==> config.mk <==
export PLATFORM = ihp-sg13g2
export DESIGN_NAME = ball_collision_tracker
export DESIGN_NICKNAME = d
export VERILOG_FILES = /design/src/rtl/collision_pkg.sv /design/src/rtl/collision_channel.sv /design/src/rtl/ball_collision_tracker.sv
export SDC_FILE = /design/constraint.sdc
export NUM_CORES = 1
export LEC_CHECK = 0
export BUFFER_PORTS_ARGS = -buffer_cell sg13g2_buf_4
export CAP_MARGIN = 25
export CORE_MARGIN = 20
export CORE_UTILIZATION = 40
export CTS_BUF_LIST = sg13g2_buf_16
export DETAILED_ROUTE_END_ITERATION = 16
export SYNTH_ARGS = -nofsm -noshare
export SYNTH_HDL_FRONTEND = slang
export SYNTH_SLANG_ARGS = --single-unit
export TNS_END_PERCENT = 1
==> constraint.sdc <==
create_clock -name clk -period 1.07 [get_ports clk]
set_input_delay 0.214 -clock clk [delete_from_list [all_inputs] [get_ports clk]]
set_output_delay 0.214 -clock clk [all_outputs]
set_load 0.1 [all_outputs]
==> src/rtl/collision_pkg.sv <==
// Shared types and helpers for the ball collision tracker.
package collision_pkg;

  typedef enum logic {
    ST_ARMED,
    ST_GRACE
  } player_state_t;

  localparam int unsigned MAX_BALLS = 16;
  localparam int unsigned CNT_W     = 8;
  localparam int unsigned SEL_W     = $clog2(MAX_BALLS);

  typedef struct packed {
    logic [SEL_W-1:0]     idx;
    logic [MAX_BALLS-1:0] onehot;
  } lowest_sel_t;

  // Lowest set bit of vec as index plus one-hot; all-zero onehot means none set.
  function automatic lowest_sel_t lowest_set(input logic [MAX_BALLS-1:0] vec);
    lowest_sel_t sel;
    logic        found;
    sel   = '0;
    found = 1'b0;
    for (int unsigned i = 0; i < MAX_BALLS; i++) begin
      if (vec[i] && !found) begin
        found         = 1'b1;
        sel.idx       = SEL_W'(i);
        sel.onehot[i] = 1'b1;
      end
    end
    return sel;
  endfunction

endpackage

==> src/rtl/collision_channel.sv <==
// Per-ball frame accumulator: ORs collision terms over a frame and restarts
// from the current cycle's terms on each frame boundary.
import collision_pkg::*;

module collision_channel (
  input  logic clk,
  input  logic resetN,
  input  logic start_of_frame,
  input  logic player_term,
  input  logic rope_term,
  output logic player_acc,
  output logic rope_acc
);

  // Accumulate within a frame; reload on the boundary so coincident overlap is kept
  always_ff @(posedge clk or negedge resetN) begin
    if (!resetN) begin
      player_acc <= 1'b0;
      rope_acc   <= 1'b0;
    end else if (start_of_frame) begin
      player_acc <= player_term;
      rope_acc   <= rope_term;
    end else begin
      player_acc <= player_acc | player_term;
      rope_acc   <= rope_acc | rope_term;
    end
  end

endmodule

==> src/rtl/ball_collision_tracker.sv <==
// Per-frame collision tracker for player, rope and NUM_BALLS balls.
// Optional hit counters (popCount, playerHitCount) with COLLISION_HIT_COUNT_EN.
import collision_pkg::*;

module ball_collision_tracker #(
  parameter int NUM_BALLS    = 4,
  parameter int GRACE_FRAMES = 60,
  parameter int IDX_W        = (NUM_BALLS > 1) ? $clog2(NUM_BALLS) : 1
) (
  input  logic                 clk,
  input  logic                 resetN,
  input  logic                 startOfFrame,
  input  logic                 playerRequest,
  input  logic                 ropeRequest,
  input  logic [NUM_BALLS-1:0] ballRequest,
  input  logic [NUM_BALLS-1:0] ballActive,
  output logic [NUM_BALLS-1:0] colPlayerBall,
  output logic [NUM_BALLS-1:0] colRopeBall,
  output logic                 playerHit,
  output logic                 ropeHit,
  output logic [IDX_W-1:0]     ropeBallIdx,
  output logic                 graceActive
`ifdef COLLISION_HIT_COUNT_EN
  ,
  output logic [7:0]           popCount,
  output logic [7:0]           playerHitCount
`endif
);

  logic [NUM_BALLS-1:0] ball_req;
  logic [NUM_BALLS-1:0] player_term;
  logic [NUM_BALLS-1:0] rope_term;
  logic [NUM_BALLS-1:0] player_acc;
  logic [NUM_BALLS-1:0] rope_acc;
  logic [MAX_BALLS-1:0] rope_acc_ext;
  lowest_sel_t          rope_sel;
  logic                 rope_any;
  logic                 unused_sel_bits;

  player_state_t        state;
  player_state_t        state_next;
  logic [CNT_W-1:0]     grace_cnt;
  logic [CNT_W-1:0]     grace_cnt_next;
  logic [NUM_BALLS-1:0] col_player_next;
  logic                 player_hit_next;

  assign ball_req    = ballRequest & ballActive;
  assign player_term = {NUM_BALLS{playerRequest}} & ball_req;
  assign rope_term   = {NUM_BALLS{ropeRequest}} & ball_req;

  for (genvar i = 0; i < NUM_BALLS; i++) begin : g_channel
    collision_channel u_channel (
      .clk            (clk),
      .resetN         (resetN),
      .start_of_frame (startOfFrame),
      .player_term    (player_term[i]),
      .rope_term      (rope_term[i]),
      .player_acc     (player_acc[i]),
      .rope_acc       (rope_acc[i])
    );
  end

  // Rope arbitration: pick the lowest-index ball popped during the frame
  always_comb begin
    rope_acc_ext                = '0;
    rope_acc_ext[NUM_BALLS-1:0] = rope_acc;
    rope_sel                    = lowest_set(rope_acc_ext);
    rope_any                    = |rope_sel.onehot;
  end

  // Selector bits above NUM_BALLS are always zero; fold them into a sink
  assign unused_sel_bits = ^{rope_sel.idx, rope_sel.onehot};

  // Rope event registers: one-cycle pulses after a boundary, index held between pops
  always_ff @(posedge clk or negedge resetN) begin
    if (!resetN) begin
      colRopeBall <= '0;
      ropeHit     <= 1'b0;
      ropeBallIdx <= '0;
    end else if (startOfFrame) begin
      colRopeBall <= rope_sel.onehot[NUM_BALLS-1:0];
      ropeHit     <= rope_any;
      if (rope_any) begin
        ropeBallIdx <= IDX_W'(rope_sel.idx);
      end
    end else begin
      colRopeBall <= '0;
      ropeHit     <= 1'b0;
    end
  end

  // Player FSM next state: report when armed, count down grace frames otherwise
  always_comb begin
    state_next      = state;
    grace_cnt_next  = grace_cnt;
    col_player_next = '0;
    player_hit_next = 1'b0;
    if (startOfFrame) begin
      case (state)
        ST_ARMED: begin
          if (|player_acc) begin
            col_player_next = player_acc;
            player_hit_next = 1'b1;
            grace_cnt_next  = CNT_W'(GRACE_FRAMES);
            state_next      = ST_GRACE;
          end
        end
        ST_GRACE: begin
          grace_cnt_next = grace_cnt - CNT_W'(1);
          if (grace_cnt == CNT_W'(1)) begin
            state_next = ST_ARMED;
          end
        end
        default: state_next = ST_ARMED;
      endcase
    end
  end

  // Player FSM state, grace counter and registered player outputs
  always_ff @(posedge clk or negedge resetN) begin
    if (!resetN) begin
      state         <= ST_ARMED;
      grace_cnt     <= '0;
      colPlayerBall <= '0;
      playerHit     <= 1'b0;
    end else begin
      state         <= state_next;
      grace_cnt     <= grace_cnt_next;
      colPlayerBall <= col_player_next;
      playerHit     <= player_hit_next;
    end
  end

  assign graceActive = (state == ST_GRACE);

`ifdef COLLISION_HIT_COUNT_EN
  // Saturating event counters, updated together with their pulse registers
  always_ff @(posedge clk or negedge resetN) begin
    if (!resetN) begin
      popCount       <= '0;
      playerHitCount <= '0;
    end else begin
      if (startOfFrame && rope_any && popCount != '1) begin
        popCount <= popCount + 8'd1;
      end
      if (player_hit_next && playerHitCount != '1) begin
        playerHitCount <= playerHitCount + 8'd1;
      end
    end
  end
`endif

endmodule

==> ihp-sg13g2_excerpts/config.mk <==
# Excerpt of ihp-sg13g2/config.mk
# A value set with ?= is a default, which the design's own settings replace.
export DONT_USE_CELLS += \
sg13g2_lgcp_1 \
sg13g2_sighold \
sg13g2_slgcp_1 \
sg13g2_dfrbp_2
export CORE_MARGIN ?= 17.5
export PLACE_DENSITY ?= 0.65
export MIN_ROUTING_LAYER    ?= Metal2
export MAX_ROUTING_LAYER    ?= Metal5
==> ihp-sg13g2_excerpts/tech.lef <==
# Excerpt of ihp-sg13g2/lef/sg13g2_tech.lef
LAYER Metal1
  TYPE ROUTING ;
  DIRECTION HORIZONTAL ;
  PITCH 0.42 ;
  WIDTH 0.16 ;
END Metal1
LAYER Metal2
  TYPE ROUTING ;
  DIRECTION VERTICAL ;
  PITCH 0.48 ;
  WIDTH 0.20 ;
END Metal2
LAYER Metal3
  TYPE ROUTING ;
  DIRECTION HORIZONTAL ;
  PITCH 0.42 ;
  WIDTH 0.20 ;
END Metal3
LAYER Metal4
  TYPE ROUTING ;
  DIRECTION VERTICAL ;
  PITCH 0.48 ;
  WIDTH 0.20 ;
END Metal4
LAYER Metal5
  TYPE ROUTING ;
  DIRECTION HORIZONTAL ;
  PITCH 0.42 ;
  WIDTH 0.20 ;
END Metal5
# Excerpt of ihp-sg13g2/lef/sg13g2_stdcell.lef
SITE CoreSite
  CLASS CORE ;
  SIZE 0.48 BY 3.78 ;
END CoreSite
==> ihp-sg13g2_excerpts/setRC.tcl <==
# Excerpt of ihp-sg13g2/setRC.tcl
# kohm/um and pF/um, for estimates until the routed wires are extracted.
set_layer_rc -layer Metal2 -resistance 2.53519E-03 -capacitance 1.69121E-04
set_layer_rc -layer Metal3 -resistance 1.54329E-03 -capacitance 1.82832E-04
set_layer_rc -layer Metal4 -resistance 6.31424E-04 -capacitance 1.66454E-04
set_layer_rc -layer Metal5 -resistance 6.84051E-04 -capacitance 8.57431E-05
set_wire_rc -signal -resistance 2.07259E-03 -capacitance 1.73072E-04
set_wire_rc -clock -resistance 2.48603E-03 -capacitance 1.44812E-04
==> ihp-sg13g2_excerpts/cells.lib <==
/* An excerpt, not the whole library; the values are those that the flow read. It holds, for a
   selection of cell families, the type with the most instances after synthesis of run 1. It also
   covers part of the worst setup path after layout of run 1. Delay tables are given for some arcs
   of that path. Of an arc's conditions, only those that set its delay on the path are kept. Other
   cells, attributes and tables are omitted. */
/* ihp-sg13g2/lib/sg13g2_stdcell_typ_1p20V_25C.lib */
library (sg13g2_stdcell_typ_1p20V_25C) {
  delay_model : table_lookup;
  capacitive_load_unit (1,pf);
  leakage_power_unit : "1pW";
  time_unit : "1ns";
  voltage_unit : "1V";
  input_threshold_pct_fall : 50;
  input_threshold_pct_rise : 50;
  nom_temperature : 25;
  nom_voltage : 1.2;
  output_threshold_pct_fall : 50;
  output_threshold_pct_rise : 50;
  slew_lower_threshold_pct_fall : 20;
  slew_lower_threshold_pct_rise : 20;
  slew_upper_threshold_pct_fall : 80;
  slew_upper_threshold_pct_rise : 80;
  operating_conditions (sg13g2_stdcell_typ_1p20V_25C) {
    process : 1;
    temperature : 25;
    voltage : 1.2;
  }
  lu_table_template (TIMING_DELAY_7x7ds1) {
    variable_1 : input_net_transition;
    variable_2 : total_output_net_capacitance;
  }
  cell (sg13g2_dfrbpq_1) {
    area : 48.9888;
    cell_leakage_power : 510.516;
    pin (Q) {
      direction : "output";
      function : "IQ";
    }
    pin (CLK) {
      direction : "input";
      capacitance : 0.00276968;
    }
    pin (D) {
      direction : "input";
      capacitance : 0.00141962;
    }
    pin (RESET_B) {
      direction : "input";
      capacitance : 0.00508666;
    }
    ff (IQ,IQN) {
      clear : "RESET_B'";
      clocked_on : "CLK";
      next_state : "D";
    }
  }
  cell (sg13g2_inv_1) {
    area : 5.4432;
    cell_leakage_power : 63.0032;
    pin (Y) {
      direction : "output";
      function : "!(A)";
    }
    pin (A) {
      direction : "input";
      capacitance : 0.00286745;
    }
  }
  cell (sg13g2_mux2_1) {
    area : 18.144;
    pin (X) {
      direction : "output";
      function : "(!S*A0)+(S*A1)";
      timing () {
        related_pin : "S";
        timing_sense : negative_unate;
        timing_type : combinational;
        when : "(A0 * !A1)";
        cell_fall (TIMING_DELAY_7x7ds1) {
          index_1 ("0.0186, 0.0966, 0.174, 0.3294, 0.6408, 1.263, 2.5074");
          index_2 ("0.001, 0.0234, 0.039, 0.0648, 0.108, 0.18, 0.3");
          values ( \
            "0.138607, 0.204684, 0.240811, 0.299048, 0.395457, 0.555442, 0.821987", \
            "0.171992, 0.237997, 0.274246, 0.332492, 0.428918, 0.58914, 0.855724", \
            "0.193266, 0.259153, 0.295551, 0.353757, 0.450214, 0.610351, 0.876965", \
            "0.223782, 0.289763, 0.326061, 0.384371, 0.480781, 0.640974, 0.90745", \
            "0.268417, 0.334422, 0.370815, 0.429111, 0.525507, 0.685743, 0.952196", \
            "0.330238, 0.396961, 0.433315, 0.491585, 0.588106, 0.748273, 1.01484", \
            "0.412935, 0.481315, 0.517845, 0.576458, 0.672935, 0.833431, 1.0999" \
          );
        }
      }
    }
    pin (A0) {
      direction : "input";
      capacitance : 0.00278055;
    }
    pin (A1) {
      direction : "input";
      capacitance : 0.00288461;
    }
    pin (S) {
      direction : "input";
      capacitance : 0.00505031;
    }
  }
  cell (sg13g2_nand3_1) {
    area : 9.072;
    cell_leakage_power : 87.1848;
    pin (Y) {
      direction : "output";
      function : "!(A*B*C)";
    }
    pin (A) {
      direction : "input";
      capacitance : 0.00287977;
    }
    pin (B) {
      direction : "input";
      capacitance : 0.00300949;
    }
    pin (C) {
      direction : "input";
      capacitance : 0.00297917;
    }
  }
  cell (sg13g2_nor4_2) {
    area : 21.7728;
    pin (Y) {
      direction : "output";
      function : "!(A+B+C+D)";
      timing () {
        related_pin : "D";
        timing_sense : negative_unate;
        timing_type : combinational;
        cell_rise (TIMING_DELAY_7x7ds1) {
          index_1 ("0.0186, 0.0966, 0.174, 0.3294, 0.6408, 1.263, 2.5074");
          index_2 ("0.001, 0.0468, 0.078, 0.1296, 0.216, 0.36, 0.6");
          values ( \
            "0.0622659, 0.339914, 0.524625, 0.829638, 1.33947, 2.18925, 3.60652", \
            "0.0865372, 0.365531, 0.550956, 0.856861, 1.36738, 2.21835, 3.6346", \
            "0.10441, 0.392836, 0.578081, 0.88404, 1.39485, 2.24543, 3.66182", \
            "0.129409, 0.45039, 0.636735, 0.941819, 1.453, 2.30386, 3.72115", \
            "0.166101, 0.55329, 0.753328, 1.06395, 1.57442, 2.42375, 3.84058", \
            "0.220015, 0.705173, 0.942359, 1.28658, 1.81679, 2.66525, 4.07752", \
            "0.301002, 0.919793, 1.21571, 1.63282, 2.23821, 3.14494, 4.57077" \
          );
        }
      }
    }
    pin (A) {
      direction : "input";
      capacitance : 0.00575888;
    }
    pin (B) {
      direction : "input";
      capacitance : 0.00571716;
    }
    pin (C) {
      direction : "input";
      capacitance : 0.00567206;
    }
    pin (D) {
      direction : "input";
      capacitance : 0.00553397;
    }
  }
  cell (sg13g2_o21ai_1) {
    area : 9.072;
    cell_leakage_power : 126.64;
    pin (Y) {
      direction : "output";
      function : "!((A1+A2)*B1)";
    }
    pin (A1) {
      direction : "input";
      capacitance : 0.00337155;
    }
    pin (A2) {
      direction : "input";
      capacitance : 0.0033406;
    }
    pin (B1) {
      direction : "input";
      capacitance : 0.00320963;
    }
  }
  cell (sg13g2_or4_2) {
    area : 16.3296;
    pin (X) {
      direction : "output";
      function : "(A+B+C+D)";
      timing () {
        related_pin : "B";
        timing_sense : positive_unate;
        timing_type : combinational;
        cell_fall (TIMING_DELAY_7x7ds1) {
          index_1 ("0.0186, 0.0966, 0.174, 0.3294, 0.6408, 1.263, 2.5074");
          index_2 ("0.001, 0.0468, 0.078, 0.1296, 0.216, 0.36, 0.6");
          values ( \
            "0.226724, 0.332151, 0.37738, 0.443582, 0.54435, 0.706566, 0.97354", \
            "0.253257, 0.358617, 0.40365, 0.470316, 0.571188, 0.733931, 1.0006", \
            "0.274172, 0.379827, 0.425238, 0.491189, 0.592306, 0.75454, 1.02205", \
            "0.308891, 0.416559, 0.462383, 0.52853, 0.63025, 0.792712, 1.05993", \
            "0.362457, 0.475053, 0.522736, 0.589775, 0.69261, 0.855555, 1.12267", \
            "0.435557, 0.558813, 0.608142, 0.677786, 0.781337, 0.944673, 1.2121", \
            "0.536687, 0.678982, 0.733415, 0.807595, 0.915125, 1.08029, 1.348" \
          );
        }
      }
    }
    pin (A) {
      direction : "input";
      capacitance : 0.00256792;
    }
    pin (B) {
      direction : "input";
      capacitance : 0.00249513;
    }
    pin (C) {
      direction : "input";
      capacitance : 0.0024635;
    }
    pin (D) {
      direction : "input";
      capacitance : 0.00237806;
    }
  }
}
The excerpt's cells in the synthesized netlist of run 1 --
Cells by type:
- dfrbpq_1 | number 29, total area 1420.7 µm²
- o21ai_1 | number 15, total area 136.1 µm²
- inv_1 | number 14, total area 76.2 µm²
- nand3_1 | number 9, total area 81.6 µm²
- mux2_1 | number 3, total area 54.4 µm²
- nor4_2 | number 1, total area 21.8 µm²
- or4_2 | number 1, total area 16.3 µm²
- other types (16) | number 48, total area 469.8 µm²
- all cells | number 120, total area 2277.0 µm²

Worst setup path after layout of run 1, arc by arc --
Extracted parasitics: loads include the wires, and delays are computed at the effective capacitance, not at the whole load.
Start of the path: kind reg-to-reg, clock arrival at the launching flip-flop 0.1530 ns
Arcs:
- dfrbpq_1 | pins CLK to Q, edges rise to fall, wire delay to the input 0.0000 ns, input transition 0.0190 ns, load capacitance 0.0168 pF, cell delay 0.1929 ns, output arrival 0.3459 ns
- or4_2 | pins B to X, edges fall to fall, wire delay to the input 0.0002 ns, input transition 0.0593 ns, load capacitance 0.0208 pF, cell delay 0.2859 ns, output arrival 0.6320 ns
- nor4_2 | pins D to Y, edges fall to rise, wire delay to the input 0.0002 ns, input transition 0.0797 ns, load capacitance 0.0058 pF, cell delay 0.1102 ns, output arrival 0.7424 ns
- mux2_1 | pins S to X, edges rise to fall, wire delay to the input 0.0000 ns, input transition 0.1155 ns, load capacitance 0.0040 pF, cell delay 0.1859 ns, output arrival 0.9283 ns
- o21ai_1 | pins A2 to Y, edges fall to rise, wire delay to the input 0.0000 ns, input transition 0.0381 ns, load capacitance 0.0024 pF, cell delay 0.0762 ns, output arrival 1.0045 ns
End of the path: arrival 1.0045 ns, required time 1.0964 ns, slack 0.0919 ns

==> impl_metrics.yaml, run 1 <==
clock_tree:
  cts.sinks: 29
  postCtsHoldBufs: 0
  cts_resized: 0
  clk_latency_ns: 0.15
  tritoncts: "done"
  clk_pin_slew_worst_paths_ns: 0.02
  cts_setup_buffers: 0
  cts_buffers: 9
  cts_htree_levels: 3
  cts.path.max_buffers: 2
  clk_root_buffer_cell: "buf_16"
synth:
  ys_ff_latch: 29
  yosys.area.top_type_share_pct: 62.4
  ys_types: 23
  yosysMostFrequentCell: "dfrbpq_1"
  yosysTopAreaCell: "dfrbpq_1"
  syn_area_um2: 2280
  ys.warnings.count: 1
  synthTopCellsByArea: "dfrbpq_1 62%, o21ai_1 6.0%, nand3_1 3.6%"
  syn_nets: 133
  synth_area_per_cell_um2: 19.0
  synthCells: 120
  synth.yosys.seq_area_share_pct: 62.4
  synth_flop_cell: "dfrbpq_1"
  synth_common_cells: "29 x dfrbpq_1, 15 x o21ai_1, 14 x inv_1"
timing:
  finalHoldViolations: 0
  drv_fanout: 0
  fin_tns_setup_ns: 0
  worstMarginPinSlew_ns: 0.221
  fmax_mhz: 1020
  slew_viol_final: 0
  period_minus_slack_ns: 0.978
  relSlewSlack_pct: 91.2
  rsz0062_at_grt: "no"
  finalClockSkew_ns: 0.00123
  setup-violations-final: 0
  finalCritPeriodShare_pct: 91.4
global_route:
  first_global_vias: 1025
  grt_max_degree: 9
  track_usage_pct: 4.21
  antenna_found_initial: 0
  grt-ovfl-total: 0
  grt_pass1_wl_um: 6140
power_and_ir_drop:
  vdd_drop_max_mv: 5.23
  cellLeakagePower_uw: 0.171
  powerDensity_nw_per_um2: 1250
critical_path:
  slowest_delay_ns: 0.29
  arrival_ns: 1.00
  worstPathMaxFanout: 5
  crit_family: "simple AND/OR/NAND/NOR gates"
  endpoint_kind: "flip-flop"
  path_buf_inv: 0
  start_kind: "flip-flop"
  worstPathRequired_ns: 1.10
  crit_slowest_cell: "or4_2"
  worstSetupPathType: "flip-flop to flip-flop"
  path_cells: "or4_2 -> nor4_2 -> mux2_1 -> o21ai_1"
placement:
  io_buffers: 25
  place_congestion: 0.533
  dp_hpwl_um: 2920
  placed_cell_area_um2: 2630
  place_inst: 149
die:
  die_w_um: 115
  io_pins: 26
  taps: 0
  core_um2: 5380
  num_rows: 19
  start_util_pct: 42.3
  die_h_um: 115
  die_area_um2: 13300
cells_and_area:
  diodes: 0
  num-fill-cells: 275
  postLayoutCellArea_um2: 3080
  nets: 173
  areaGrowthSynthToFinish_pct: 35.2
  drive_above_1_share_pct: 23.0
  layoutNonFillerInstCount: 165
drt:
  drc: 0
  drt_iter0_markers: 29
  vias: 957
  drt-total-wl_um: 3770
  post_drt_wl_per_cell_um: 22.8
  antenna_left: 0
  first_pass_iters: 4
  viasPerCell: 5.80
hold_path:
  hp-class: "input port to flip-flop"
job:
  cap_viol_max_count: 0
outcome:
  status: "complete, no violations"
[placed cells by master, fill, tap and decap left out, types with 2 or more instances in the layout]
cell	instances
buf_1	9
nand2_1	8
mux2_1	3
nor3_1	9
buf_4	25
nor4_1	3
a21oi_1	6
buf_16	9
nand3_1	9
nand2b_1	3
inv_1	21
dfrbpq_1	28
o21ai_1	15
a22oi_1	3
a21o_1	2
nor2_1	4
[worst paths after layout]
check,from,to,slack [ns],cells past startpoint
worst max register to register,grace_cnt[3],grace_cnt[7],0.09,4
min in group asynchronous,resetN,grace_cnt[0],0.27,1
max in group asynchronous,resetN,grace_cnt[2],0.51,2
worst max-delay path,grace_cnt[3],grace_cnt[7],0.09,4
worst min register to register,g_channel[0].u_channel.rope_acc,colRopeBall[1],0.28,1
worst min-delay path,ballRequest[0],g_channel[0].u_channel.rope_acc,0.23,3
[sequential cells by signal (all words and copies together) (netlist names)]
| name | count |
|---|---|
| grace_cnt | 8 |
| colPlayerBall | 4 |
| colRopeBall | 4 |
| g_channel.u_channel.player_acc | 4 |
| g_channel.u_channel.rope_acc | 4 |
| ropeBallIdx | 2 |
| graceActive | 1 |
| playerHit | 1 |
| ropeHit | 1 |
[through the flow]
stage / setup slack [ns] / total power, uW / utilization (%) / hold slack (ns)
floorplan: 0.144 / 2080 / - / 0.255
global placement: 0.123 / 2190 / 49.0 / 0.268
detailed placement: 0.0953 / 2210 / 49.0 / 0.276
CTS: 0.0884 / 3870 / 57.3 / 0.223
global route: 0.0357 / 3970 / 57.3 / 0.230
finish: 0.0919 / 3850 / 57.3 / 0.226
[where the power goes]
part           internal (uW)  switching (uW)  total, uW
Combinational            178             270        448
Clock                   1240             406       1640
Sequential              1660            89.9       1750
Total                   3080             766       3850
[cells by family after synthesis]
logic type      synth area share [%]
mux                             2.39
flops                           62.4
buf+inv                         6.93
simple gates                    17.4
compound gates                  10.9
[final cells by class]
cell class	instances	area, um^2	area share [%]
multi-input combinational	71	699	22.7
clock inverter	7	38.1	1.24
clock buffer	9	408	13.3
timing repair buffer	34	428	13.9
sequential	29	1420	46.2
inverter	15	83.5	2.71
[routing by layer]
metal | up-vias | wire length (um) | GRT usage (%)
Metal1 | 522 | - | -
Metal2 | 422 | 1970 | 10.6
Metal5 | - | 0 | 0
Metal4 | 0 | 44 | 0
Metal3 | 13 | 1750 | 6.75
[worst register-to-register path: stages, from the launching register on]
cell and delay (ns):
dfrbpq_1 0.19, or4_2 0.29, nor4_2 0.11, mux2_1 0.19
o21ai_1 0.08
(Power assumes the default switching activity.)
==> run 2, diff against run 1 <==
--- a/config.mk
+++ b/config.mk
@@ -5,12 +5,12 @@
 export SDC_FILE = /design/constraint.sdc
 export NUM_CORES = 1
 export LEC_CHECK = 0
-export BUFFER_PORTS_ARGS = -buffer_cell sg13g2_buf_4
 export CAP_MARGIN = 25
 export CORE_MARGIN = 20
 export CORE_UTILIZATION = 40
 export CTS_BUF_LIST = sg13g2_buf_16
 export DETAILED_ROUTE_END_ITERATION = 16
+export DONT_BUFFER_PORTS = 1
 export SYNTH_ARGS = -nofsm -noshare
 export SYNTH_HDL_FRONTEND = slang
 export SYNTH_SLANG_ARGS = --single-unit
==> constraint.sdc (replaced) <==
create_clock -name clk -period 1.1 [get_ports clk]
set_input_delay 0.22 -clock clk [delete_from_list [all_inputs] [get_ports clk]]
set_output_delay 0.22 -clock clk [all_outputs]
set_load 0.1 [all_outputs]
==> run 2 against run 1 <==
- critical path depth did not move
- power fell by 5.1%
- cell count fell by 18%
- routed wire length fell by 6.6%
- non-clock buffer count fell by 26
- final area fell by 13%
- sequential share of layout area rose by 6.6 points
- global-route usage fell by 0.29 points
- hold slack got worse by 0.077 ns
- clock skew barely moved
- largest power group unchanged
==> impl_metrics.yaml, run 2 (synthesis gave the netlist of run 1 again) <==
timing:
  relSlewSlack_pct: 83.2
  hold-worst-slack_ns: 0.149
  worstMarginPinSlew_ns: 0.421
  finalCritPeriodShare_pct: 88.4
  finalHoldViolations: 0
  fmax_mhz: 1030
  setup-violations-final: 0
  fin_tns_setup_ns: 0
  period_minus_slack_ns: 0.972
  finalClockSkew_ns: 0.00169
  rsz0062_at_grt: "no"
  drv_fanout: 0
  slew_viol_final: 0
drt:
  vias: 836
  drc: 0
  first_pass_iters: 4
  post_drt_wl_per_cell_um: 26.1
  drt-total-wl_um: 3520
  drt_iter0_markers: 26
  viasPerCell: 6.19
  antenna_left: 0
cells_and_area:
  largest_reg_flops: 8
  multiInputGateArea_um2: 699
  ff_latch_area_um2: 1420
  regMostFlops: "grace_cnt"
  final_cell_mix: "29 x dfrbpq_1, 17 x inv_1, 15 x o21ai_1"
  num-fill-cells: 306
  nets: 147
  layout_commonest_cell: "dfrbpq_1"
  areaGrowthSynthToFinish_pct: 18.2
  diodes: 0
  postLayoutCellArea_um2: 2690
  drive_above_1_share_pct: 11.1
  final_util_pct: 50.0
die:
  num_rows: 19
  die_area_um2: 13300
  die_w_um: 115
  core_um2: 5380
  start_util_pct: 42.3
  taps: 0
  die_h_um: 115
  io_pins: 26
clock_tree:
  clk_pin_slew_worst_paths_ns: 0.02
  tritoncts: "done"
  clk_root_buffer_cell: "buf_16"
  cts_buffers: 9
  cts_setup_buffers: 0
  cts.path.max_buffers: 2
  clk_latency_ns: 0.16
  cts_resized: 0
  postCtsHoldBufs: 0
  cts.sinks: 29
  cts_htree_levels: 3
outcome:
  status: "complete, no violations"
power_and_ir_drop:
  swShare_pct: 19.3
  powerDensity_nw_per_um2: 1360
  p_sw_uw: 705
  p_comb_share_pct: 9.1
  pwr-share-seq_pct: 47.8
  vdd_drop_max_mv: 5.78
  power.internal_uw: 2940
  cellLeakagePower_uw: 0.185
  clkPwrFrac_pct: 43.1
placement:
  place_congestion: 0.537
  dp_hpwl_um: 2650
  placed_cell_area_um2: 2270
  io_buffers: 0
global_route:
  grt_max_degree: 30
  grt-ovfl-total: 0
  track_usage_pct: 3.92
  antenna_found_initial: 0
  grt_pass1_wl_um: 5630
  first_global_vias: 877
critical_path:
  worstPathRequired_ns: 1.13
  arrival_ns: 1.00
  endpoint_kind: "flip-flop"
  start_kind: "flip-flop"
  worstPathMaxFanout: 5
  worstSetupPathType: "flip-flop to flip-flop"
job:
  cap_viol_max_count: 0
hold_path:
  hp-class: "input port to flip-flop"
-- run 2: worst max-delay path, cell delays in order (launching register included) --
cell	delay (ns)
dfrbpq_1	0.19
or4_2	0.29
nor4_2	0.11
mux2_1	0.19
o21ai_1	0.07
-- run 2: path summary, 6_finish.rpt --
kind	from	end	slack, ns	cells after the start
max	grace_cnt[3]	grace_cnt[7]	0.13	4
min	startOfFrame	g_channel[0].u_channel.player_acc	0.15	1
max reg2reg	grace_cnt[3]	grace_cnt[7]	0.13	4
min reg2reg	g_channel[0].u_channel.rope_acc	colRopeBall[1]	0.28	1
max in group asynchronous	resetN	grace_cnt[4]	0.91	0
min in group asynchronous	resetN	grace_cnt[5]	0.16	0
-- run 2: cell type report --
class | count | share of cell area [%]
multi-input cells | 71 | 26.0
clock buffers | 9 | 15.2
repair buffers | 8 | 2.36
clock inverters | 3 | 0.607
flip-flops and latches | 29 | 52.8
inverters | 15 | 3.10
-- run 2: per-stage QoR --
step / std cells / worst slack [ns] / power, uW
after floorplan: 120 / 0.00954 / 2020
after global placement: 123 / 0.154 / 2070
after detailed placement: 123 / 0.129 / 2090
after CTS: 135 / 0.127 / 3680
after global routing: 135 / 0.0804 / 3760
final: 135 / 0.128 / 3650
-- run 2: power by group through the flow --
| stage | clock network [uW] | registers [uW] | logic [uW] |
|---|---|---|---|
| global placement | 0 | 1750 | 319 |
| global route | 1640 | 1760 | 364 |
| floorplan | 0 | 1790 | 230 |
| CTS | 1600 | 1740 | 335 |
| finish | 1570 | 1740 | 332 |
| detailed placement | 0 | 1760 | 330 |
-- run 2: layer usage --
| layer | vias to the layer above | GRT usage [%] | wire length, um |
|---|---|---|---|
| Metal4 | 0 | 0 | 69 |
| Metal1 | 465 | - | - |
| Metal5 | - | 0 | 0 |
| Metal2 | 361 | 10.2 | 1820 |
| Metal3 | 10 | 5.98 | 1630 |
